$ cat config.mk
export PLATFORM = ihp-sg13g2
export DESIGN_NAME = lap_stash
export DESIGN_NICKNAME = d
export VERILOG_FILES = /design/src/rtl/lap_stash.sv
export SDC_FILE = /design/constraint.sdc
export NUM_CORES = 1
export LEC_CHECK = 0
export BUFFER_PORTS_ARGS = -buffer_cell sg13g2_buf_4
export CAP_MARGIN = 40
export CELL_PAD_IN_SITES_DETAIL_PLACEMENT = 1
export CELL_PAD_IN_SITES_GLOBAL_PLACEMENT = 2
export CORE_MARGIN = 20
export CORE_UTILIZATION = 45
export DETAILED_ROUTE_END_ITERATION = 6
export PLACE_DENSITY_LB_ADDON = 0.1
export SLEW_MARGIN = 15
export SYNTH_ARGS = -nofsm -noshare
export SYNTH_HDL_FRONTEND = slang
export SYNTH_SLANG_ARGS = --single-unit
export TNS_END_PERCENT = 100
$ cat constraint.sdc
create_clock -name clk -period 4.3 [get_ports clk]
set_input_delay 0.215 -clock clk [delete_from_list [all_inputs] [get_ports clk]]
set_output_delay 0.215 -clock clk [all_outputs]
set_load 0.01 [all_outputs]
$ cat src/rtl/lap_stash.sv
// Circular store of DEPTH WIDTH-bit samples with browsing over valid entries.
// Optional lap-split output sample_delta is enabled by defining LAP_STASH_DELTA_EN.
module lap_stash #(
    parameter  int WIDTH    = 8,
    parameter  int DEPTH    = 5,
    localparam int PTR_BITS = $clog2(DEPTH),
    localparam int CNT_BITS = $clog2(DEPTH + 1)
) (
    input  logic                clk,
    input  logic                reset,
    input  logic                clear,
    input  logic [WIDTH-1:0]    sample_in,
    input  logic                sample_in_valid,
    input  logic                next_sample,
    input  logic                prev_sample,
    output logic [WIDTH-1:0]    sample_out,
    output logic [PTR_BITS-1:0] sel_pos,
    output logic [CNT_BITS-1:0] count,
    output logic                empty,
    output logic                full
`ifdef LAP_STASH_DELTA_EN
    ,
    output logic [WIDTH-1:0]    sample_delta
`endif
);

    // Requests are single-cycle pulses with no ready: every cycle a request
    // is high it is acted on once, subject to reset > clear > write > browse.

    logic [WIDTH-1:0]    storage [DEPTH];
    logic [PTR_BITS-1:0] wr_ptr;
    logic [PTR_BITS-1:0] sel;
    logic [PTR_BITS-1:0] oldest;
    logic [PTR_BITS-1:0] newest;
    logic [PTR_BITS-1:0] count_mod;

    function automatic logic [PTR_BITS-1:0] ptr_inc(input logic [PTR_BITS-1:0] p);
        if (p == PTR_BITS'(DEPTH - 1)) return '0;
        else return p + PTR_BITS'(1);
    endfunction

    function automatic logic [PTR_BITS-1:0] ptr_dec(input logic [PTR_BITS-1:0] p);
        if (p == '0) return PTR_BITS'(DEPTH - 1);
        else return p - PTR_BITS'(1);
    endfunction

    // Intermediate a+DEPTH may wrap in PTR_BITS, but the final result is < DEPTH.
    function automatic logic [PTR_BITS-1:0] ptr_sub(input logic [PTR_BITS-1:0] a,
                                                     input logic [PTR_BITS-1:0] b);
        if (a >= b) return a - b;
        else return a + PTR_BITS'(DEPTH) - b;
    endfunction

    assign count_mod = (count == CNT_BITS'(DEPTH)) ? '0 : PTR_BITS'(count);
    assign oldest    = ptr_sub(wr_ptr, count_mod);
    assign newest    = ptr_dec(wr_ptr);

    always_ff @(posedge clk) begin
        if (reset) begin
            wr_ptr <= '0;
            sel    <= '0;
            count  <= '0;
            for (int i = 0; i < DEPTH; i++) storage[i] <= '0;
        end else if (clear) begin
            wr_ptr <= '0;
            sel    <= '0;
            count  <= '0;
        end else if (sample_in_valid) begin
            storage[wr_ptr] <= sample_in;
            sel             <= wr_ptr;
            wr_ptr          <= ptr_inc(wr_ptr);
            if (count != CNT_BITS'(DEPTH)) count <= count + CNT_BITS'(1);
        end else if (count != '0) begin
            // With one entry oldest==newest==sel, so both wraps leave sel put.
            if (next_sample && !prev_sample) begin
                sel <= (sel == newest) ? oldest : ptr_inc(sel);
            end else if (prev_sample && !next_sample) begin
                sel <= (sel == oldest) ? newest : ptr_dec(sel);
            end
        end
    end

    assign empty      = (count == '0);
    assign full       = (count == CNT_BITS'(DEPTH));
    assign sample_out = empty ? '0 : storage[sel];
    assign sel_pos    = empty ? '0 : ptr_sub(sel, oldest);

`ifdef LAP_STASH_DELTA_EN
    assign sample_delta = (empty || sel_pos == '0) ? '0
                        : storage[sel] - storage[ptr_dec(sel)];
`endif

endmodule

After elaboration in Yosys (flattened, before gate mapping)
Memory sizes are Yosys's and may differ from the RTL's. A register that Yosys moved wholly into a read port is not among the register bits.
Index checks and enable logic that the tools add are counted.
{ "totals": {"memories": 1, "wordCells": 63, "input_bits": 14, "regBits": 9, "output_inout_bits": 16, "ramBits": 40} }
{ "classes": {"addsub": 11, "n_mux": 26, "n_lt_le_gt_ge": 2, "n_reduce_logical": 14, "eq_ne": 6} }
{ "mem_list": {"columns": ["name", "depth", "word_bits", "read_ports", "rd_ports_with_merged_regs", "wr", "line", "text"], "rows": [
  ["storage", 5, 8, 1, 1, 5, "30", "logic [WIDTH-1:0] storage [DEPTH];"]
]} }
{ "ops": {"columns": ["operator", "n"], "rows": [
  ["3-bit two-way mux", 17],
  ["8-bit two-way mux", 2],
  ["3-bit subtractor", 4],
  ["3-bit by 1-bit adder with 3-bit output (second input constant)", 3],
  ["3-bit == test (second input constant)", 3],
  ["3-bit logical NOT", 3],
  ["8-bit OR reduction", 1],
  ["1-bit two-way mux", 7],
  ["3-bit adder (second input constant)", 2],
  ["3-bit == test", 2],
  ["3-bit >= comparator", 2],
  ["3-bit nonzero test", 2],
  ["3-bit by 1-bit subtractor with 3-bit output (second input constant)", 2],
  ["2-bit AND reduction", 2],
  ["3-bit inequality test (second input constant)", 1],
  ["1-bit logical AND", 2],
  ["1-bit logical NOT", 2],
  ["2-bit nonzero test", 1],
  ["2-bit OR reduction", 1]
]} }

Logic depth before layout (Yosys ltp)
Gate-level depths: netlist (run 1).
{ "logic_depth": {"ltp_word": 12, "ltp_mapped": 11} }

Least setup slack after synthesis (run 1)
No wires, ideal clock.
{ "synth_path": {"kind": "register -> output", "from": "reg wr_ptr[2]", "to": "out sel_pos[1]", "stages_incl_launch_ff": 12, "required_ps": 4085, "arrival_time_ps": 1412, "setup_slack_ps": 2673, "path_cell_list": "dfrbpq_1 > buf_16 > nor2b_2 > buf_8 > mux2_1 > and3_1 > or3_1 > buf_2 > nor2_2 > and4_1 > nor4_1 > nor3_1"} }
{ "synth_between": {"elab_chain_cells": 6, "word_cells_on_any_way": 10, "cone_classes": "add/sub: 5; order compare: 2; mux: 3"} }
{ "synth_lines": {"columns": ["item", "line", "text"], "rows": [
  ["start: declaration", "31", "logic [PTR_BITS-1:0] wr_ptr;"],
  ["start signal: assignment", "71", "wr_ptr <= ptr_inc(wr_ptr);"],
  ["3-bit adder", "51", "else return a + PTR_BITS'(DEPTH) - b;"],
  ["3-bit subtractor", "51", null],
  ["3-bit two-way mux *", "50", "if (a >= b) return a - b;"],
  ["3-bit >= comparator", "50", null],
  ["3-bit two-way mux *", "50", null],
  ["3-bit two-way mux *", "86", "assign sel_pos = empty ? '0 : ptr_sub(sel, oldest);"],
  ["end: declaration", "17", "output logic [PTR_BITS-1:0] sel_pos,"]
]} }
Mark *: on every way between the ends. The rest lies on a longest branch, timed or not.

Worst setup path after layout (run 1)
Same ends and word-level chain as after synthesis.

==> summary.txt, run 1 <==
switching portion of total power: 15.3%
Placement Rows: 36
Syn-to-layout area delta: 16.8%
dominant cell type by area after synthesis: dfrbpq_1
DRT iter0 DRCs: 179
share of the yosys chip area belonging to registers: 42.7%
Hold Buf Count CTS: 0
CTS tree: done
Longest Clk Path Bufs: 2
Clock Power Share: 42.5%
Ports: 30
post-synth top area share: 42.7%
grt total ovfl: 0
drt wl/cell: 28.2 um
die width: 179 um
pin count of the biggest net entering global routing: 17
Core Util, Final: 54.0%
Gate power share: 5.2%
crit path cell chain: buf_1 > buf_1 > nor2b_2 > nor4_2 > a221oi_1 > o21ai_1 > nor2_1 > buf_1 > and4_1 > nor4_1 > nor3_1 > buf_4
CP Capture Type: output pin
max-fanout violation count: 1
fin nets: 629
Clock Skew: 0.00313 ns
Finished Cell Area: 10200 um^2
Crit-path slowest cell: dfrbpq_1
Worst path max stage delay: 0.26 ns
CP dominant cell by count: buf_1
synthesized cell area: 8720 um^2
violated checks: fanout limit
fin crit share: 59.4%
die area: 32100 um^2
Peak Freq: 392 MHz
CTS clk-pin slew, worst paths: 0.03 ns
main area contributors after synthesis: dfrbpq_1 43%, mux2_1 11%, mux4_1 7.0%
Post-Syn Instances: 506
H-tree level count: 4
Pwr Density: 182 nW/um^2
RSZ-0062 raised after global routing: no
final hold violations: 0
gpl congestion: 0.478
worst hold path class: in -> reg
share of cells above drive strength 1: 9.24%
clock sinks: 76
kind of critical path: reg -> out
CP Launch Type: flip-flop
post-CTS sizing: 0
Post-CTS Setup Inserts: 0
Least-Margin Pin Slew: 1.07 ns
Critical Path RT: 4.09 ns
via count: 3789
Initial Util: 46.2%
highest-count cells in the layout ignoring fill and taps: 76 x dfrbpq_1, 76 x tiehi, 54 x mux2_1
max-slew violations: 0
Max-Cap Viols: 0
synth unique cells: 38
antenna cells: 0
Detail Placement HPWL: 13.4 mm
Vias/cell: 6.14
Yosys reg bits: 76
Clock Tree Root: buf_8
Post-DRT Antenna Nets: 0
Post-Place Cell Area: 9410 um^2
minimum clock period: 2.55 ns
Final Setup Violations: 0
Pint: 0.00157 W
number of remaining DRC errors: 0
Avg Synthesized Cell Area: 17.2 um^2
vias in the first global route: 3952
Die Y: 179 um
IO buf count: 29
Skew-Pair Late Insertion Delay: 0.29 ns
final wirelength: 17.4 mm
GRT Total Usage: 7.64%
outcome: complete, but fails checks
YS warnings: 1
CTS Buf Count: 17
Static Leak: 545 nW
worst vdd ir: 5.50 mV
CP top delay family: simple AND/OR/NAND/NOR gates
Pre-antenna DRT Iters: 4
WP data arrival: 2.34 ns
antenna violations before repair: 0
max_slew headroom: 57.3%
CP Buf/Inv Count: 4
critical path peak fanout: 8
Total Neg Setup Slack: 0 ns
Seq pwr share: 52.3%
Sw Pwr: 0.000284 W
Well-Tap Cells: 0
Core Footprint: 18900 um^2
first-pass GRT wire length: 27.1 mm
-- power by group through the flow --
stage	Sequential (W)	Combinational, W	Clock, W
final	0.000969	0.0000956	0.000788
after global routing	0.000969	0.000106	0.000831
after CTS	0.000969	0.0000952	0.000801
after detailed placement	0.000978	0.0000949	0
after global placement	0.000978	0.0000937	0
after floorplan	0.000976	0.0000720	0
-- per-layer routing --
metal / up-vias / wire length (um) / global-route usage, %
Metal4: 0 / 701 / 0.171
Metal3: 89 / 6450 / 10.5
Metal2: 1728 / 10300 / 21.1
Metal5: - / 0 / 0
Metal1: 1972 / - / -
-- worst reg2reg max path, stage delays in order (launching register included) --
cell and delay [ns]:
dfrbpq_1 0.26, buf_1 0.20, buf_1 0.15, nor2b_2 0.22, mux2_1 0.21, and3_1 0.11, nor3_2 0.15, nand3_1 0.11
a221oi_1 0.24, mux2_1 0.24, a221oi_1 0.16
-- final timing paths --
check	from	endpoint	slack [ns]	cells after the start
min reg2reg	storage[3][2]$_SDFFCE_PN0P_	storage[3][2]$_SDFFCE_PN0P_	0.30	2
min	sample_in[2]	storage[3][2]$_SDFFCE_PN0P_	0.11	3
max reg2reg	wr_ptr[2]$_SDFFE_PP0P_	sel[0]$_SDFFE_PP0P_	2.09	10
max	wr_ptr[2]$_SDFFE_PP0P_	sel_pos[1]	1.75	12
-- through the flow --
stage               total power (W)  hold slack, ns  setup WS (ns)  instances
floorplan                   0.00105           0.277           2.67        581
global placement            0.00107           0.289           2.18        596
detailed placement          0.00107           0.296           2.07        596
CTS                         0.00187          0.0988           1.74        617
global route                0.00191          0.0940           1.54        617
finish                      0.00185           0.111           1.75        617
-- layout make-up --
cell class | count | area, um^2
inverter | 9 | 49.0
multi-input combinational | 367 | 4390
tie | 76 | 552
fill | 1233 | 8690
timing repair buffer | 68 | 704
clock buffer | 17 | 749
clock inverter | 4 | 21.8
sequential | 76 | 3720
-- state kept, by name (all words and copies together) (netlist names), named ones only --
signal	cells
count	3
sel	3
storage	64
wr_ptr	3
-- synth_stat cells (all sizes together) --
cell    count
nand3b      3
mux2       54
mux4       16
dfrbpq     76
tiehi       1
or4         1
o21ai      42
a221oi      9
nor2b      34
and2        7
nand3       7
inv         9
nand2      42
nand4       1
or3         3
nor3       16
nand2b     35
and4        2
xnor2       6
xor2        2
nor4        4
or2         6
a21oi      25
and3        2
a22oi      11
a21o        4
buf        53
nor2       35
-- cell families after synthesis --
group,count (synthesis),synth area share [%]
compound gates,91,10.5
simple gates,198,20.3
mux,70,18.2
flops,76,42.7
other cells,1,0.0832
xor+xnor,8,1.33
buf+inv,62,6.93
Note: power is estimated with default switching activity, not from simulation.
==> run 2, diff against run 1 <==
Settings changed: CORE_UTILIZATION 45 to 42.
Clock period 4.3 ns to 2.35 ns, I/O delays scaled along.
==> run 2 against run 1 <==
Compared with the run above: the run still ends with fanout limit unresolved; worst hold slack lost 0.088 ns; global-route usage shrank 0.35 points; first-iteration DRC count grew 13%.
==> summary.txt, run 2 (synthesis results as in run 1) <==
outcome: complete, but fails checks
violated checks: fanout limit
via count: 3853 (+1.7%)
worst hold path class: in -> reg
Vias/cell: 6.13 (-0.25%)
Longest Clk Path Bufs: 2 (unchanged)
Post-CTS Setup Inserts: 0 (unchanged)
number of remaining DRC errors: 0 (unchanged)
Peak Freq: 461 MHz
Core Footprint: 20100 um^2 (+6.3%)
CP Launch Type: flip-flop
# fillers: 1316 (+6.7%)
Metal4 WL: 663 um (-5.4%)
final hold violations: 0 (unchanged)
CP Capture Type: output pin
kind of critical path: reg -> out
Pre-antenna DRT Iters: 4 (unchanged)
antenna cells: 0 (unchanged)
CTS clk-pin slew, worst paths: 0.03 ns (about the same)
Detail Placement HPWL: 13.4 mm (+0.26%)
Post-DRT Antenna Nets: 0 (unchanged)
Pint: 0.00288 W (+83%)
Placement Rows: 37 (+2.8%)
max FFs per register: 64 (unchanged)
CTS Buf Count: 17 (unchanged)
switching portion of total power: 15.6% (+0.24 points)
Max-Cap Viols: 0 (unchanged)
Min Hold Slack: 0.0230 ns (-0.0881 ns)
Sw Pwr: 0.000531 W (+87%)
Final Setup Violations: 0 (unchanged)
max-slew violations: 0 (unchanged)
pin count of the biggest net entering global routing: 17 (unchanged)
RSZ-0062 raised after global routing: no
GRT Total Usage: 7.29% (-0.35 points)
grt total ovfl: 0 (unchanged)
WP data arrival: 2.05 ns (-0.29 ns)
max-fanout violation count: 1 (unchanged)
H-tree level count: 4 (unchanged)
Finished Cell Area: 10300 um^2 (+1.4%)
Largest Register: storage
Clock Tree Root: buf_8
antenna violations before repair: 0 (unchanged)
Die Y: 184 um (+2.7%)
die width: 184 um (+2.7%)
WL Metal2: 10.3 mm (about the same)
share of cells above drive strength 1: 9.38% (+0.14 points)
Initial Util: 43.5% (-2.8 points)
highest-count cells in the layout ignoring fill and taps: 76 x dfrbpq_1, 76 x tiehi, 54 x mux2_1
Syn-to-layout area delta: 18.5%
vias in the first global route: 4040 (+2.2%)
clock sinks: 76 (unchanged)
Clock Skew: 0.0134 ns (+0.0103 ns)
Post-Place Cell Area: 9460 um^2 (+0.48%)
fin nets: 641 (+1.9%)
Placed Cells: 602 (+1.0%)
Pwr Density: 330 nW/um^2 (+81%)
Seq pwr share: 52.1% (-0.2 points)
fin crit share: 92.2%
first-pass GRT wire length: 27.8 mm (+2.6%)
Metal3 WL: 6.69 mm (+3.7%)
minimum clock period: 2.17 ns
R2R cell count: 8 (-2)
max_slew headroom: 86.2% (+29 points)
Ports: 30 (unchanged)
Clock Power Share: 42.6% (about the same)
Total Neg Setup Slack: 0 ns (unchanged)
Skew-Pair Late Insertion Delay: 0.30 ns (about the same)
final wirelength: 17.6 mm (+1.1%)
Critical Path RT: 2.23 ns (-1.86 ns)
gpl congestion: 0.467 (-2.2%)
Static Leak: 614 nW (+13%)
Least-Margin Pin Slew: 0.347 ns (-0.723 ns)
critical path peak fanout: 8 (unchanged)
Gate power share: 5.3% (about the same)
die area: 33900 um^2 (+5.5%)
Well-Tap Cells: 0 (unchanged)
CTS tree: done
DRT iter0 DRCs: 202 (+13%)
Worst Hold Depth: 3 (unchanged)
IO buf count: 29 (unchanged)
worst vdd ir: 6.73 mV (+23%)
Core Util, Final: 51.5% (-2.5 points)
final std cells w/o fill: 629 (+1.9%)
drt wl/cell: 28.0 um (-0.81%)
-- run 2: cell types whose count changed in the layout (fill, tap and decap cells not counted) --
cell           change
buf_1              +4
buf_2              +2
dlygate4sd3_1      +6
-- run 2: power groups by stage --
stage	Clock [W]	Combinational (W)	Sequential (W)
after floorplan	0	0.000132	0.00179
after global placement	0	0.000169	0.00179
after detailed placement	0	0.000171	0.00179
after CTS	0.00148	0.000176	0.00178
after global routing	0.00154	0.000198	0.00178
final	0.00145	0.000179	0.00178
-- run 2: path summary, 6_finish.rpt --
kind	from	to	slack, ns
worst max register to register	wr_ptr[1]$_SDFFE_PP0P_	flip-flop	0.44
worst min-delay path	sample_in[4]	storage[4][4]$_SDFFCE_PN0P_	0.02
worst min register to register	storage[3][7]$_SDFFCE_PN0P_	storage[3][7]$_SDFFCE_PN0P_	0.30
worst max-delay path	wr_ptr[2]$_SDFFE_PP0P_	sel_pos[2]	0.18
-- run 2: metal layers --
metal	share of wire, %	up-vias	track usage, %
Metal5	0	-	0
Metal4	3.8	0	0.107
Metal3	38	85	9.80
Metal2	58	1770	20.6
Metal1	-	1998	-
-- run 2: through the flow --
step	total power, W	worst slack, ns
finish	0.00341	0.182
global route	0.00351	0.00666
CTS	0.00343	0.0948
detailed placement	0.00196	0.443
global placement	0.00196	0.512
floorplan	0.00192	0.730
-- run 2: cell type report --
class | instances | area [um^2] | area share [%]
clock inverter | 4 | 21.8 | 0.211
clock buffer | 17 | 749 | 7.25
tie | 76 | 552 | 5.34
sequential | 76 | 3720 | 36.0
multi-input combinational | 367 | 4390 | 42.5
timing repair buffer | 80 | 849 | 8.22
inverter | 9 | 49.0 | 0.474
-- run 2: timing repair --
action,CTS,global route
endpoints found under the hold margin,6,2
setup endpoints to repair,0,1
hold buffers,4,2
gates resized for setup,0,1
-- run 2: critical path: stages, from the launching register on --
cell,delay [ns]
dfrbpq_1,0.22
buf_1,0.16
nand2b_2,0.14
o21ai_1,0.08
a221oi_1,0.14
o21ai_1,0.13
nor2_1,0.18
buf_2,0.17
mux2_1,0.18
a221oi_1,0.15
a221oi_1,0.11
buf_4,0.10
==> run 3, diff against run 2 <==
Settings changed: CTS_BUF_LIST set to sg13g2_buf_16.
==> run 3 against run 2 <==
Compared with the run above: the flow still finishes with violations (fanout limit); sequential cell count is the same; clock power about the same; routed wire length shrank 0.10%; worst hold slack better by 0.065 ns; final area is 0.75% lower; register-to-register slack barely moved; combinational power decreased by 3%; core utilization decreased by 0.39 points; power rose by 0.67%; largest cell class unchanged; first-iteration DRC count decreased by 4.0%; non-clock buffer count fell by 6; sequential power about the same.
==> summary.txt, run 3 (synthesis results as in run 1) <==
outcome: complete, but fails checks
violated checks: fanout limit
HP Start: sample_in[2]
minimum clock period: 2.13 ns (-0.0353 ns)
GRT Total Usage: 7.27% (-0.012 points)
share of cells above drive strength 1: 9.31% (-0.070 points)
Core Footprint: 20100 um^2 (unchanged)
Final Setup Violations: 0 (unchanged)
Least-Margin Pin Slew: 0.357 ns (+0.00958 ns)
drt wl/cell: 28.2 um (+0.86%)
highest-count cells in the layout ignoring fill and taps: 76 x dfrbpq_1, 76 x tiehi, 54 x mux2_1
fin nets: 635 (-0.94%)
fin crit share: 90.7% (-1.5 points)
Placement Rows: 37 (unchanged)
Crit Reg-Reg Startpoint: count[0]$_SDFFE_PP0P_
RSZ-0062 raised after global routing: no
r2r setup slk: 0.43 ns (about the same)
Syn-to-layout area delta: 17.6%
CP Launch Type: flip-flop
CTS Buf Count: 17 (unchanged)
die area: 33900 um^2 (unchanged)
Max-Cap Viols: 0 (unchanged)
Core Util, Final: 51.1% (-0.39 points)
Well-Tap Cells: 0 (unchanged)
Critical Path RT: 2.23 ns (about the same)
Static Leak: 617 nW (+0.49%)
Ports: 30 (unchanged)
IO buf count: 29 (unchanged)
Clock Skew: 0.0242 ns (+0.0107 ns)
Initial Util: 43.5% (unchanged)
# fillers: 1324 (+0.61%)
kind of critical path: reg -> out
max FFs per register: 64 (unchanged)
Detail Placement HPWL: 13.4 mm (unchanged)
grt total ovfl: 0 (unchanged)
pin count of the biggest net entering global routing: 17 (unchanged)
CTS tree: done
first-pass GRT wire length: 27.8 mm (-0.16%)
Die Y: 184 um (unchanged)
CTS clk-pin slew, worst paths: 0.02 ns (about the same)
Largest Register: storage
final hold violations: 0 (unchanged)
via count: 3822 (-0.80%)
gpl congestion: 0.467 (unchanged)
WP data arrival: 2.02 ns (-0.03 ns)
H-tree level count: 4 (unchanged)
worst hold path class: in -> reg
R2R cell count: 8 (unchanged)
Clock Tree Root: buf_16
vias in the first global route: 4017 (-0.57%)
Power Total: 0.00343 W (+0.67%)
max-fanout violation count: 1 (unchanged)
Min Hold Slack: 0.0883 ns (+0.0654 ns)
die width: 184 um (unchanged)
Pre-antenna DRT Iters: 4 (unchanged)
clock sinks: 76 (unchanged)
Peak Freq: 469 MHz (+1.7%)
critical path peak fanout: 8 (unchanged)
Longest Clk Path Bufs: 2 (unchanged)
final wirelength: 17.6 mm (-0.10%)
Pwr Density: 335 nW/um^2 (+1.4%)
Total Neg Setup Slack: 0 ns (unchanged)
antenna violations before repair: 0 (unchanged)
Vias/cell: 6.13 (+0.15%)
max-slew violations: 0 (unchanged)
antenna cells: 0 (unchanged)
worst vdd ir: 6.74 mV (about the same)
post-CTS sizing: 0 (unchanged)
setup ws final: 0.217 ns (+0.0353 ns)
number of remaining DRC errors: 0 (unchanged)
Worst Hold Depth: 3 (unchanged)
DRT iter0 DRCs: 194 (-4.0%)
Hold Buf Count CTS: 0 (-4)
Skew-Pair Late Insertion Delay: 0.22 ns (-0.08 ns)
max_slew headroom: 85.8% (-0.38 points)
pre-CTS setup slack: 0.443 ns (unchanged)
CP Capture Type: output pin
Post-CTS Setup Inserts: 0 (unchanged)
Hold Crit Endpoint: storage[4][2]$_SDFFCE_PN0P_
Post-DRT Antenna Nets: 0 (unchanged)
==> run 3: per-layer routing <==
| layer | GRT usage [%] | up-vias | wire length (um) |
|---|---|---|---|
| Metal1 | - | 1990 | - |
| Metal4 | 0.107 | 2 | 598 |
| Metal3 | 9.67 | 86 | 6630 |
| Metal2 | 20.7 | 1744 | 10400 |
| Metal5 | 0 | - | 6 |
==> run 3: final cells by class <==
class | count | area [um^2] | share of cell area, %
multi-input combinational | 367 | 4390 | 42.8
sequential | 76 | 3720 | 36.3
clock buffer | 17 | 771 | 7.52
timing repair buffer | 74 | 749 | 7.31
tie | 76 | 552 | 5.38
inverter | 9 | 49.0 | 0.478
clock inverter | 4 | 21.8 | 0.212
==> run 3: critical path: stages (launching register included) <==
cell	delay (ns)
dfrbpq_1	0.22
buf_1	0.16
nand2b_2	0.14
o21ai_1	0.08
a221oi_1	0.14
o21ai_1	0.13
nor2_1	0.17
buf_1	0.21
mux2_1	0.20
a221oi_1	0.15
a221oi_1	0.11
buf_4	0.10
==> run 3: worst max path at each step <==
stage	start	to	slack [ns]
finish	wr_ptr[2]$_SDFFE_PP0P_	sel_pos[2]	0.22
global route	wr_ptr[0]$_SDFFE_PP0P_	sel_pos[2]	0.03
CTS	wr_ptr[2]$_SDFFE_PP0P_	sel_pos[2]	0.19
detailed placement	wr_ptr[2]$_SDFFE_PP0P_	sel_pos[2]	0.44
global placement	wr_ptr[2]$_SDFFE_PP0P_	sel_pos[2]	0.51
floorplan	wr_ptr[2]$_SDFFE_PP0P_	flip-flop	0.73
==> run 3: where the power goes <==
group / internal (W) / total, W / switching [W]
combinational: 0.0000795 / 0.000173 / 0.0000933
clock: 0.00105 / 0.00148 / 0.000433
sequential: 0.00177 / 0.00178 / 0.00000766
total: 0.00290 / 0.00343 / 0.000534
==> run 3: through the flow <==
stage / area, um^2 / cells
6_report: 10300 / 623
4_1_cts: 10300 / 623
5_1_grt: 10300 / 623
3_3_place_gp: 9460 / 602
3_5_place_dp: 9460 / 602
2_1_floorplan: 9270 / 581
